$ cat config.mk
export PLATFORM = ihp-sg13g2
export DESIGN_NAME = adc_scan_ctrl_flat
export DESIGN_NICKNAME = d
export VERILOG_FILES = /design/src/rtl/adc_scan_ctrl_if.sv /design/src/rtl/adc_scan_ctrl.sv /design/src/flat_wrapper.sv
export SDC_FILE = /design/constraint.sdc
export NUM_CORES = 1
export LEC_CHECK = 0
export ABC_AREA = 1
export BUFFER_PORTS_ARGS = -buffer_cell sg13g2_buf_2
export CAP_MARGIN = 20
export CELL_PAD_IN_SITES_DETAIL_PLACEMENT = 0
export CELL_PAD_IN_SITES_GLOBAL_PLACEMENT = 2
export CORE_UTILIZATION = 36
export CTS_CLUSTER_SIZE = 5
export DETAILED_ROUTE_END_ITERATION = 6
export PLACE_DENSITY = 0.81
export SYNTH_ARGS = -nofsm -noshare
export SYNTH_HDL_FRONTEND = slang
export SYNTH_SLANG_ARGS = --single-unit
export TNS_END_PERCENT = 10
$ cat constraint.sdc
create_clock -name clk -period 1.5 [get_ports clk]
set_clock_uncertainty 0.1 [all_clocks]
set_input_delay 0 -clock clk [delete_from_list [all_inputs] [get_ports clk]]
set_output_delay 0 -clock clk [all_outputs]
set_load 0.1 [all_outputs]
$ cat src/rtl/adc_scan_ctrl_if.sv
// Bus bundle between the ADC0808 scan controller, the converter pins and the sample consumer.
interface adc_scan_ctrl_if #(
  parameter int unsigned NUM_CH = 8,
  parameter int unsigned DATA_W = 8
);
  logic              enable;
  logic [NUM_CH-1:0] ch_mask;
  logic              eoc;
  logic [DATA_W-1:0] data_in;
  logic              ale;
  logic              start;
  logic              oe;
  logic [2:0]        addr;
  logic              busy;
  logic              sample_valid;
  logic [2:0]        sample_ch;
  logic [DATA_W-1:0] sample_data;
  logic              timeout_err;

  modport master (
    input  enable, ch_mask, eoc, data_in,
    output ale, start, oe, addr, busy, sample_valid, sample_ch, sample_data, timeout_err
  );

  modport slave (
    output enable, ch_mask, eoc, data_in,
    input  ale, start, oe, addr, busy, sample_valid, sample_ch, sample_data, timeout_err
  );
endinterface

$ cat src/rtl/adc_scan_ctrl.sv
// Round-robin multi-channel ADC0808 scan controller: ALE/START/OE sequencing,
// EOC synchronisation, per-conversion timeout and tagged one-cycle result strobe.
module adc_scan_ctrl #(
  parameter int unsigned NUM_CH       = 8,
  parameter int unsigned DATA_W       = 8,
  parameter int unsigned ALE_CYCLES   = 2,
  parameter int unsigned START_CYCLES = 2,
  parameter int unsigned OE_CYCLES    = 2,
  parameter int unsigned EOC_TIMEOUT  = 1024
) (
  input  logic           clk,
  input  logic           reset,
  adc_scan_ctrl_if.master bus
);

  localparam int unsigned AW       = 3;
  localparam int unsigned MAX_P1   = (ALE_CYCLES > START_CYCLES) ? ALE_CYCLES : START_CYCLES;
  localparam int unsigned MAX_P2   = (MAX_P1 > OE_CYCLES) ? MAX_P1 : OE_CYCLES;
  localparam int unsigned MAX_CNT  = (MAX_P2 > EOC_TIMEOUT) ? MAX_P2 : EOC_TIMEOUT;
  localparam int unsigned CNT_W    = $clog2(MAX_CNT + 1);

  localparam logic [CNT_W-1:0] ALE_LAST   = CNT_W'(ALE_CYCLES - 1);
  localparam logic [CNT_W-1:0] START_LAST = CNT_W'(START_CYCLES - 1);
  localparam logic [CNT_W-1:0] OE_LAST    = CNT_W'(OE_CYCLES - 1);
  localparam logic [CNT_W-1:0] TO_LAST    = CNT_W'(EOC_TIMEOUT - 2);

  typedef enum logic [2:0] {
    S_IDLE, S_SELECT, S_START, S_WAIT_LO, S_WAIT_HI, S_READ, S_NEXT
  } state_e;

  state_e            state_q, state_d;
  logic [CNT_W-1:0]  cnt_q, cnt_d;
  logic [AW-1:0]     ptr_q, ptr_d;
  logic [AW-1:0]     addr_q, addr_d;
  logic              ale_q, ale_d;
  logic              start_q, start_d;
  logic              oe_q, oe_d;
  logic              busy_q, busy_d;
  logic              sample_valid_q, sample_valid_d;
  logic              timeout_err_q, timeout_err_d;
  logic [AW-1:0]     sample_ch_q, sample_ch_d;
  logic [DATA_W-1:0] sample_data_q, sample_data_d;
  logic              eoc_meta_q, eoc_meta_d;
  logic              eoc_s_q, eoc_s_d;

  logic [7:0]        mask8;
  logic [AW:0]       pick_sum;
  logic [AW-1:0]     pick;
  logic              scan_go;

  assign mask8   = 8'(bus.ch_mask);
  assign scan_go = bus.enable && (bus.ch_mask != '0);

  // Next channel: first set mask bit strictly above the pointer, wrapping modulo NUM_CH.
  always_comb begin
    pick_sum = '0;
    pick     = ptr_q;
    for (int i = NUM_CH; i >= 1; i--) begin
      pick_sum = 4'(ptr_q) + 4'(i);
      if (pick_sum >= 4'(NUM_CH)) pick_sum = pick_sum - 4'(NUM_CH);
      if (mask8[pick_sum[AW-1:0]]) pick = pick_sum[AW-1:0];
    end
  end

  always_comb begin
    state_d        = state_q;
    cnt_d          = cnt_q;
    ptr_d          = ptr_q;
    addr_d         = addr_q;
    sample_ch_d    = sample_ch_q;
    sample_data_d  = sample_data_q;
    sample_valid_d = 1'b0;
    timeout_err_d  = 1'b0;
    eoc_meta_d     = bus.eoc;
    eoc_s_d        = eoc_meta_q;

    case (state_q)
      S_IDLE, S_NEXT: begin
        if (scan_go) begin
          state_d = S_SELECT;
          cnt_d   = '0;
          ptr_d   = pick;
          addr_d  = pick;
        end else begin
          state_d = S_IDLE;
        end
      end
      S_SELECT: begin
        if (cnt_q == ALE_LAST) begin
          state_d = S_START;
          cnt_d   = '0;
        end else begin
          cnt_d = cnt_q + CNT_W'(1);
        end
      end
      S_START: begin
        if (cnt_q == START_LAST) begin
          state_d = S_WAIT_LO;
          cnt_d   = '0;
        end else begin
          cnt_d = cnt_q + CNT_W'(1);
        end
      end
      // Timeout spans both wait states; only a seen EOC rise escapes it.
      S_WAIT_LO, S_WAIT_HI: begin
        if ((state_q == S_WAIT_HI) && eoc_s_q) begin
          state_d = S_READ;
          cnt_d   = '0;
        end else if (cnt_q == TO_LAST) begin
          state_d       = S_NEXT;
          timeout_err_d = 1'b1;
        end else begin
          cnt_d = cnt_q + CNT_W'(1);
          if ((state_q == S_WAIT_LO) && !eoc_s_q) state_d = S_WAIT_HI;
        end
      end
      S_READ: begin
        if (cnt_q == OE_LAST) begin
          state_d        = S_NEXT;
          sample_data_d  = bus.data_in;
          sample_ch_d    = addr_q;
          sample_valid_d = 1'b1;
        end else begin
          cnt_d = cnt_q + CNT_W'(1);
        end
      end
      default: state_d = S_IDLE;
    endcase

    ale_d   = (state_d == S_SELECT);
    start_d = (state_d == S_START);
    oe_d    = (state_d == S_READ);
    busy_d  = (state_d != S_IDLE);
  end

  always_ff @(posedge clk) begin
    if (reset) begin
      state_q        <= S_IDLE;
      cnt_q          <= '0;
      ptr_q          <= AW'(NUM_CH - 1);
      addr_q         <= '0;
      ale_q          <= 1'b0;
      start_q        <= 1'b0;
      oe_q           <= 1'b0;
      busy_q         <= 1'b0;
      sample_valid_q <= 1'b0;
      timeout_err_q  <= 1'b0;
      sample_ch_q    <= '0;
      sample_data_q  <= '0;
      eoc_meta_q     <= 1'b0;
      eoc_s_q        <= 1'b0;
    end else begin
      state_q        <= state_d;
      cnt_q          <= cnt_d;
      ptr_q          <= ptr_d;
      addr_q         <= addr_d;
      ale_q          <= ale_d;
      start_q        <= start_d;
      oe_q           <= oe_d;
      busy_q         <= busy_d;
      sample_valid_q <= sample_valid_d;
      timeout_err_q  <= timeout_err_d;
      sample_ch_q    <= sample_ch_d;
      sample_data_q  <= sample_data_d;
      eoc_meta_q     <= eoc_meta_d;
      eoc_s_q        <= eoc_s_d;
    end
  end

  assign bus.ale          = ale_q;
  assign bus.start        = start_q;
  assign bus.oe           = oe_q;
  assign bus.addr         = addr_q;
  assign bus.busy         = busy_q;
  assign bus.sample_valid = sample_valid_q;
  assign bus.timeout_err  = timeout_err_q;
  assign bus.sample_ch    = sample_ch_q;
  assign bus.sample_data  = sample_data_q;

endmodule

$ cat src/flat_wrapper.sv
// flat-port wrapper written by rule: the top's interface ports become plain ports
module adc_scan_ctrl_flat 
#(
  parameter int unsigned NUM_CH       = 8,
  parameter int unsigned DATA_W       = 8,
  parameter int unsigned ALE_CYCLES   = 2,
  parameter int unsigned START_CYCLES = 2,
  parameter int unsigned OE_CYCLES    = 2,
  parameter int unsigned EOC_TIMEOUT  = 1024
)
  (clk, reset, bus_enable, bus_ch_mask, bus_eoc, bus_data_in, bus_ale, bus_start, bus_oe, bus_addr, bus_busy, bus_sample_valid, bus_sample_ch, bus_sample_data, bus_timeout_err);
  adc_scan_ctrl_if #(.NUM_CH(NUM_CH), .DATA_W(DATA_W)) bus_i ();
  input  logic clk;
  input  logic reset;
  input wire logic [$bits(bus_i.enable)-1:0] bus_enable;
  input wire logic [$bits(bus_i.ch_mask)-1:0] bus_ch_mask;
  input wire logic [$bits(bus_i.eoc)-1:0] bus_eoc;
  input wire logic [$bits(bus_i.data_in)-1:0] bus_data_in;
  output wire logic [$bits(bus_i.ale)-1:0] bus_ale;
  output wire logic [$bits(bus_i.start)-1:0] bus_start;
  output wire logic [$bits(bus_i.oe)-1:0] bus_oe;
  output wire logic [$bits(bus_i.addr)-1:0] bus_addr;
  output wire logic [$bits(bus_i.busy)-1:0] bus_busy;
  output wire logic [$bits(bus_i.sample_valid)-1:0] bus_sample_valid;
  output wire logic [$bits(bus_i.sample_ch)-1:0] bus_sample_ch;
  output wire logic [$bits(bus_i.sample_data)-1:0] bus_sample_data;
  output wire logic [$bits(bus_i.timeout_err)-1:0] bus_timeout_err;
  assign bus_i.enable = bus_enable;
  assign bus_i.ch_mask = bus_ch_mask;
  assign bus_i.eoc = bus_eoc;
  assign bus_i.data_in = bus_data_in;
  assign bus_ale = bus_i.ale;
  assign bus_start = bus_i.start;
  assign bus_oe = bus_i.oe;
  assign bus_addr = bus_i.addr;
  assign bus_busy = bus_i.busy;
  assign bus_sample_valid = bus_i.sample_valid;
  assign bus_sample_ch = bus_i.sample_ch;
  assign bus_sample_data = bus_i.sample_data;
  assign bus_timeout_err = bus_i.timeout_err;
  adc_scan_ctrl #(.NUM_CH(NUM_CH), .DATA_W(DATA_W), .ALE_CYCLES(ALE_CYCLES), .START_CYCLES(START_CYCLES), .OE_CYCLES(OE_CYCLES), .EOC_TIMEOUT(EOC_TIMEOUT)) u_core (.clk(clk), .reset(reset), .bus(bus_i));
endmodule
==> flow_summary.ini, run 1 <==
[outcome]
status = finished with violations
violations = hold timing

[worst_setup_path]
worstPathArrival_ns = 1.44
crit_start = u_core.ptr_q[0]
cp_num_buf_inv = 2
critPathTopFamily = simple AND/OR/NAND/NOR gates
timing.rr.start = u_core.ptr_q[0]
path_class = register to register
max_stage_delay_ns = 0.24
crit_path_end_kind = register
crit_chain = buf_2 > nand2_2 > xnor2_1 > inv_2 > nor2_2 > nor2_2 > nand2_1 > nand2_1 > nand2_1 > nand2_1 > nand2_1 > nand2_1 > nand3_1 > a21oi_1
crit_top_cell = nand2_1
path_max_fanout = 5
crit_slowest_cell = dfrbpq_2
cp-start-kind = register
crit_required_ns = 1.50

[sta]
maxSlewHeadroom_pct = 91.1
drv_fanout = 0
finalMaxSlewViolations = 0
worst_slew_pin_slew_ns = 0.222
final.setup.tns_ns = 0
rsz0062_at_grt = yes
hold_violations = 4
fmax_mhz = 693
timing.hold.ws_ns = -0.136
timing.final.crit_share_pct = 96.2
setup_violations = 0
post-route-min-period_ns = 1.44
fin_ws_ns = 0.0573

[final_layout]
area_growth_pct = 27.4
nNetsFinal = 482
utilization_pct = 46.8
fillerInstances = 809
layout_common_cells = nand2_1, buf_2, tiehi
drive_above_1_share_pct = 27.5
final_common_cell = nand2_1
num_antenna_cells = 0
final_area_um2 = 5720

[drt]
first_pass_iters = 5
drt_first_iter_violations = 111
drc = 0
drt-wirelength-per-cell_um = 18.4
drt-total-wl_mm = 8.50
vias = 2318
ant_nets = 0
detail_route.vias_per_cell = 5.03

[die]
row_count = 29
die_w_um = 147
die_area_um2 = 21500
core_area_um2 = 12200
die_y_um = 147
tapCellCount = 0
ioPinCount = 40
start_util_pct = 36.8

[cts]
path_clk_slew_ns = 0.04
cts_sinks = 39
cts_root_buf = buf_4
cts.htree.levels = 3
cts_tree = built
cts_max_path_buffers = 2
clk_latency_ns = 0.22
numCtsBuffers = 9

[synth]
synth_cell_types = 30
postSynthCellCount = 340
ys_seq_area_share_pct = 42.6
synth_top_area_share_pct = 42.6
syn_avg_cell_area_um2 = 13.2
yosysTopAreaCell = dfrbpq_1
synth_warnings = 1
ys_seq_elements = 39
synthTopCellsByArea = dfrbpq_1, nand2_1, nor2_1
syn_area_um2 = 4490

[placed_design]
pre_cts_ws_ns = -0.00168
io_buffers = 39
routabilityCongestion = 0.452
dp_hpwl_mm = 6.79
place_area_um2 = 5190

[power]
p_leak_nw = 421
vdd_drop_max_v = 0.00893
powerDensity_nw_per_um2 = 585

[min_path]
worstHoldStart = reset
hold_class = primary input to register

[flow_run]
drv_cap = 0

[grt]
grtUsageTotal_pct = 5.66
grt_antenna_before_repair = 0
grt_first_pass_wirelength_mm = 14.1
grt_pass1_vias = 2387
overflow = 0
grt_max_degree = 9
==> cell usage after synthesis <==
library cell	n
inv_4	1
nor2b_1	10
inv_2	8
nor2_2	14
nor2_1	33
xnor2_1	4
nor4_1	3
and2_1	6
nand3b_1	2
nor2b_2	2
o21ai_1	19
and3_1	1
buf_8	2
buf_1	4
buf_2	1
nand3_1	21
a21oi_2	1
nand2b_1	5
nand2_2	6
buf_4	2
inv_1	36
tiehi	1
dfrbpq_1	39
or3_1	1
a21oi_1	23
nand4_1	1
nor3_1	16
nor3_2	7
a22oi_1	1
nand2_1	70
==> cell families (layout without fill, tap and decap cells) <==
| logic type | count (synthesis) | count (layout) | share of synthesized area, % |
|---|---|---|---|
| buf+inv | 54 | 137 | 8.45 |
| simple gates | 198 | 198 | 38.5 |
| compound gates | 44 | 44 | 9.06 |
| xor+xnor | 4 | 4 | 1.29 |
| other cells | 1 | 39 | 0.162 |
| flops | 39 | 39 | 42.6 |
==> stage by stage <==
stage,total power [mW],instances
2_1_floorplan,2.47,378
3_3_place_gp,2.73,433
3_5_place_dp,2.72,433
4_1_cts,3.21,454
5_1_grt,3.56,461
6_report,3.34,461
==> per-layer routing <==
layer   GRT usage, %  wire, µm  share of wire (%)  vias to the layer above
Metal2          15.7      5340                 63                      991
Metal4             0        45               0.53                        0
Metal1             -         -                  -                     1317
Metal5             0         0                  0                        -
Metal3          7.86      3110                 37                       10
==> registers in the layout (all words and copies together), names as in the netlist <==
register	cells
u_core.bus.addr	3
u_core.bus.ale	1
u_core.bus.busy	1
u_core.bus.oe	1
u_core.bus.sample_ch	3
u_core.bus.sample_data	8
u_core.bus.sample_valid	1
u_core.bus.start	1
u_core.bus.timeout_err	1
u_core.cnt_q	11
u_core.eoc_meta_q	1
u_core.eoc_s_q	1
u_core.ptr_q	3
u_core.state_q	3
==> where the power goes <==
part / total (mW) / switching (mW) / internal [mW]
Combinational: 1.33 / 0.816 / 0.510
Sequential: 1.56 / 0.0529 / 1.51
Clock: 0.453 / 0.231 / 0.222
Total: 3.34 / 1.10 / 2.24
==> what timing repair did <==
action,CTS,global route
endpoints found under the setup margin,3,20
setup buffers,1,6
hold buffers,10,1
pin swaps,0,13
hold endpoints to repair,15,5
resized for setup,1,43
==> final cells by class <==
type | instances | area [µm²] | area share, %
Multi-Input combinational cell | 246 | 2280 | 39.8
Sequential cell | 39 | 1930 | 33.7
Clock buffer | 9 | 131 | 2.29
Inverter | 45 | 274 | 4.79
Timing Repair Buffer | 82 | 820 | 14.3
Clock inverter | 1 | 5.44 | 0.0952
Tie cell | 39 | 283 | 4.95
==> path summary, 6_finish.rpt <==
| path | endpoint | slack [ns] | cells after the start |
|---|---|---|---|
| worst max-delay path | u_core.bus.addr[0] | 0.06 | 14 |
| worst min-delay path | u_core.bus.addr[1] | -0.14 | 2 |
| worst max register to register | u_core.bus.addr[0] | 0.06 | 14 |
| worst min register to register | u_core.eoc_s_q | 0.17 | 1 |
No activity file was read; power rests on OpenSTA's default activity.
==> inputs of run 2 (changes only) <==
--- a/config.mk
+++ b/config.mk
@@ -10,10 +10,10 @@
 export CAP_MARGIN = 20
 export CELL_PAD_IN_SITES_DETAIL_PLACEMENT = 0
 export CELL_PAD_IN_SITES_GLOBAL_PLACEMENT = 2
-export CORE_UTILIZATION = 36
+export CORE_UTILIZATION = 38
 export CTS_CLUSTER_SIZE = 5
 export DETAILED_ROUTE_END_ITERATION = 6
-export PLACE_DENSITY = 0.81
+export PLACE_DENSITY = 0.85
 export SYNTH_ARGS = -nofsm -noshare
 export SYNTH_HDL_FRONTEND = slang
 export SYNTH_SLANG_ARGS = --single-unit
==> constraint.sdc (replaced) <==
create_clock -name clk -period 1.77 [get_ports clk]
set_clock_uncertainty 0.1 [all_clocks]
set_input_delay 0 -clock clk [delete_from_list [all_inputs] [get_ports clk]]
set_output_delay 0 -clock clk [all_outputs]
set_load 0.1 [all_outputs]
==> run 2 against run 1 <==
Effect of this change: the run now ends clean; hold slack improved by 0.19 ns; fmax decreased by 7.2%; sequential cell count unchanged; utilization increased by 0.51 points; sequential power decreased by 15%; routed wire length decreased by 7.1%; via count decreased by 3.6%; cell count decreased by 4.3%; largest power group unchanged; highest routed layer unchanged.
==> flow_summary.ini, run 2 (synthesized netlist as in run 1, its figures left out) <==
[drt]
wl_metal2_mm = 4.79
route.metal3.wl_mm = 2.94
drt-wirelength-per-cell_um = 17.9
ant_nets = 0
detail_route.vias_per_cell = 5.07
drt-total-wl_mm = 7.89
first_pass_iters = 4
drt_first_iter_violations = 111
vias = 2234
wl_metal4_um = 163
drc = 0

[worst_setup_path]
worstPathArrival_ns = 1.54
critPathTopFamily = simple AND/OR/NAND/NOR gates
r2r-end = u_core.cnt_q[7]
cp-start-kind = register
r2r_slack_ns = 0.22
timing.rr.start = u_core.cnt_q[4]
crit_slowest_cell = dfrbpq_1
crit_chain = nand2_1 > nor3_2 > nand3b_1 > nand2b_1 > and2_1 > nand2_2 > o21ai_1 > buf_1 > nor3_1
worstRegToRegCells = 9
crit_required_ns = 1.76
crit_path_end_kind = register
max_stage_delay_ns = 0.22
path_max_fanout = 8
cp_num_buf_inv = 1
path_class = register to register
crit_start = u_core.cnt_q[4]

[cts]
cts.htree.levels = 3
cts_sinks = 39
clk_latency_ns = 0.22
cts_max_path_buffers = 2
path_clk_slew_ns = 0.04
cts_tree = built
cts_root_buf = buf_4
numCtsBuffers = 9

[placed_design]
routabilityCongestion = 0.450
io_buffers = 39
place_inst = 420
dp_hpwl_mm = 6.43

[final_layout]
nNetsFinal = 462
layout_common_cells = nand2_1, buf_2, tiehi
area_growth_pct = 20.6
utilization_pct = 47.3
largest_reg_flops = 11
top_register = u_core.cnt_q
drive_above_1_share_pct = 20.4
num_antenna_cells = 0
final_cell_count_no_fill = 441
fillerInstances = 748
multi_input_area_um2 = 2190
seq_area_um2 = 1910
final_common_cell = nand2_1

[die]
row_count = 28
tapCellCount = 0
start_util_pct = 39.3
die_y_um = 144
ioPinCount = 40
die_w_um = 144
core_area_um2 = 11400
die_area_um2 = 20600

[grt]
grt.metal4_usage_pct = 0
grt_pass1_vias = 2252
grt_antenna_before_repair = 0
overflow = 0
grt_util_metal3_pct = 7.89
grtUsageTotal_pct = 5.53
grt_max_degree = 9
grt_first_pass_wirelength_mm = 13.1
busiest_layer = Metal2
use_metal2_pct = 15.0

[sta]
worst_slew_pin_slew_ns = 0.224
hold_violations = 0
maxSlewHeadroom_pct = 91.1
setup_violations = 0
fmax_mhz = 643
post-route-min-period_ns = 1.55
rsz0062_at_grt = yes
finalMaxSlewViolations = 0
final.setup.tns_ns = 0
drv_fanout = 0
timing.final.crit_share_pct = 87.8
timing.hold.ws_ns = 0.0566

[power]
internal_power_mw = 1.79
comb_power_share_pct = 35.2
p_leak_nw = 389
vdd_drop_max_v = 0.00236
sw_frac_of_total_pct = 32.1
p_switching_mw = 0.844
seq_power_share_pct = 50.3
powerDensity_nw_per_um2 = 487
power.total_mw = 2.63
power_frac_clock_pct = 14.5

[min_path]
worstHoldStart = bus_enable
holdPathStages = 6
holdPathEnd = u_core.bus.busy
hold_class = primary input to register

[flow_run]
drv_cap = 0

[outcome]
status = complete, no violations
[run 2: cell count changes in the layout (fill, tap and decap cells not counted), sizes merged]
cell  previous run  this run
buf             80        60
[run 2: worst max-delay path by stage]
| stage | end | depth (start not counted) |
|---|---|---|
| final | u_core.cnt_q[7] | 9 |
| after global routing | u_core.cnt_q[10] | 12 |
| after CTS | u_core.bus.addr[1] | 13 |
| after detailed placement | u_core.bus.addr[1] | 13 |
| after global placement | u_core.bus.addr[1] | 15 |
| after floorplan | u_core.bus.addr[0] | 13 |
[run 2: final cells by class]
cell class / count / share of cell area (%)
clock buffer: 9 / 2.41
clock inverter: 1 / 0.101
inverter: 45 / 4.90
multi-input combinational: 246 / 40.5
sequential: 39 / 35.3
tie: 39 / 5.23
timing repair buffer: 62 / 11.5
[run 2: what timing repair did]
item,4_1_cts,5_1_grt
endpoints found under the setup margin,0,2
hold buffers,11,0
resized for setup,0,1
endpoints found under the hold margin,13,0
setup buffers,0,0
[run 2: power by group through the flow]
stage | Combinational [mW] | Sequential, mW | Clock, mW
floorplan | 0.663 | 1.43 | 0
global placement | 0.922 | 1.34 | 0
detailed placement | 0.915 | 1.34 | 0
CTS | 0.932 | 1.32 | 0.403
global route | 1.05 | 1.33 | 0.436
finish | 0.927 | 1.32 | 0.383
[run 2: metrics by stage]
step                      instance area [µm²]  setup WS [ns]
after floorplan                          4760          0.436
after global placement                   5090          0.182
after detailed placement                 5090          0.179
after CTS                                5410          0.166
after global routing                     5410       -0.00683
final                                    5410          0.216
[run 2: worst reg2reg max path: cells and delay by family (launching register included)]
family                 cells  stage delay, ns
DFF                        1            0.22
buffers and inverters      1            0.18
and+or+nand+nor            7            0.83
AOI/OAI and AO/OA          1            0.10
[run 2: per-layer routing]
metal / vias up / part of all wire [%]
Metal1: 1276 / -
Metal4: 0 / 2.1
Metal5: - / 0
Metal2: 921 / 61
Metal3: 37 / 37
==> inputs of run 3 (changes only) <==
--- a/config.mk
+++ b/config.mk
@@ -10,10 +10,11 @@
 export CAP_MARGIN = 20
 export CELL_PAD_IN_SITES_DETAIL_PLACEMENT = 0
 export CELL_PAD_IN_SITES_GLOBAL_PLACEMENT = 2
-export CORE_UTILIZATION = 38
+export CORE_UTILIZATION = 39
+export CTS_BUF_LIST = sg13g2_buf_4
 export CTS_CLUSTER_SIZE = 5
 export DETAILED_ROUTE_END_ITERATION = 6
-export PLACE_DENSITY = 0.85
+export PLACE_DENSITY = 0.87
 export SYNTH_ARGS = -nofsm -noshare
 export SYNTH_HDL_FRONTEND = slang
 export SYNTH_SLANG_ARGS = --single-unit
==> run 3 against run 2 <==
Effect of this change: via count up 1.1%; first-iteration DRC count down 9.9%; power up 0.34%; routed wire length up 1.4%; final area about the same; critical endpoint is now u_core.bus.addr[1]; combinational power up 0.6%; hold slack worse by 0.014 ns; critical path depth up 7; cell count unchanged; clock-buffer cell count unchanged.
==> flow_summary.ini, run 3 (synthesized netlist as in run 1, its figures left out) <==
[worst_setup_path]
path_max_fanout = 8
cp-start-kind = register
crit_required_ns = 1.76
worstPathArrival_ns = 1.53
crit_path_end_kind = register
max_stage_delay_ns = 0.24
path_class = register to register
crit_top_cell = nand2_1
crit_chain = inv_2 > buf_1 > nand2_1 > nand2_1 > nand2_1 > nand3_1 > nand2_2 > inv_2 > nand2_2 > nor2_2 > nand2_1 > nand2_1 > nand2_1 > nand2_1 > nand3_1 > a21oi_1
crit_slowest_cell = dfrbpq_2

[grt]
grt_pass1_vias = 2347
overflow = 0
grt_antenna_before_repair = 0
grtUsageTotal_pct = 5.77
grt_first_pass_wirelength_mm = 13.4
grt_max_degree = 9

[final_layout]
final_area_um2 = 5410
utilization_pct = 48.0
fillerInstances = 752
area_growth_pct = 20.5
final_common_cell = nand2_1
final_cell_count_no_fill = 441
top_register = u_core.cnt_q
drive_above_1_share_pct = 20.2
nNetsFinal = 462
largest_reg_flops = 11
num_antenna_cells = 0
layout_common_cells = nand2_1, buf_2, tiehi

[sta]
hold_violations = 0
timing.final.crit_share_pct = 86.9
maxSlewHeadroom_pct = 91.2
fmax_mhz = 650
worst_slew_pin_slew_ns = 0.221
final.setup.tns_ns = 0
rsz0062_at_grt = no
finalMaxSlewViolations = 0
post-route-min-period_ns = 1.54
drv_fanout = 0
fin_ws_ns = 0.232
setup_violations = 0
timing.hold.ws_ns = 0.0426

[drt]
drt-wirelength-per-cell_um = 18.1
vias = 2259
wl_metal4_um = 107
dr.max_layer_used = Metal4
detail_route.vias_per_cell = 5.12
first_pass_iters = 4
wl_metal2_mm = 4.93
route.metal3.wl_mm = 2.96
ant_nets = 0
drt-total-wl_mm = 8.00
drt_first_iter_violations = 100
drc = 0

[die]
tapCellCount = 0
ioPinCount = 40
die_y_um = 142
start_util_pct = 39.8
core_area_um2 = 11300
die_w_um = 142
die_area_um2 = 20200
row_count = 28

[power]
power.total_mw = 2.64
vdd_drop_max_v = 0.00598
powerDensity_nw_per_um2 = 489
p_leak_nw = 374

[flow_run]
drv_cap = 0

[cts]
numCtsBuffers = 9
cts_sinks = 39
clk_latency_ns = 0.22
cts_root_buf = buf_4
cts.htree.levels = 3
cts_tree = built
cts_setup_buffers = 0
cts_max_path_buffers = 2
path_clk_slew_ns = 0.04

[outcome]
status = complete, no violations

[min_path]
hold_class = primary input to register

[placed_design]
place_inst = 420
routabilityCongestion = 0.447
pre_cts_ws_ns = 0.149
place_area_um2 = 5090
io_buffers = 39
dp_hpwl_mm = 6.44
[run 3: cell types whose count changed in the layout (fill, tap and decap cells not counted)]
cell and change:
buf_1 +1, buf_2 -1
[run 3: worst max-delay path, delay by kind of cell (launching register included)]
family                 cells  cell delay (ns)
AOI/OAI and AO/OA          1             0.08
buffers and inverters      3             0.23
DFF                        1             0.24
and+or+nand+nor           12             0.73
[run 3: routing by layer]
layer	up-vias	global-route usage (%)
Metal5	-	0
Metal4	0	0
Metal3	24	8.00
Metal2	957	16.0
Metal1	1278	-
[run 3: layout make-up]
class                      instances  area (µm²)  share of cell area, %
sequential                        39        1910                   35.4
multi-input combinational        246        2190                   40.5
clock buffer                       9         131                   2.42
clock inverter                     1        5.44                  0.101
tie                               39         283                   5.23
timing repair buffer              62         622                   11.5
inverter                          45         265                   4.90
[run 3: final timing paths]
check                                  startpoint  slack (ns)  depth (start not counted)                  to
worst min register to register  u_core.eoc_meta_q        0.16                          1      u_core.eoc_s_q
worst min-delay path                   bus_enable        0.04                          6     u_core.bus.busy
worst max-delay path              u_core.ptr_q[0]        0.23                         16  u_core.bus.addr[1]
worst max register to register    u_core.ptr_q[0]        0.23                         16  u_core.bus.addr[1]
[run 3: what timing repair did]
item | 4_1_cts | 5_1_grt
hold buffers | 11 | 0
gates resized for setup | 0 | 1
setup endpoints to repair | 0 | 5
endpoints found under the hold margin | 14 | 0
[run 3: power breakdown]
group          total, mW  switching [mW]  internal, mW
Combinational      0.933           0.607         0.325
Clock              0.387           0.199         0.188
Sequential          1.32          0.0467          1.28
Total               2.64           0.853          1.79
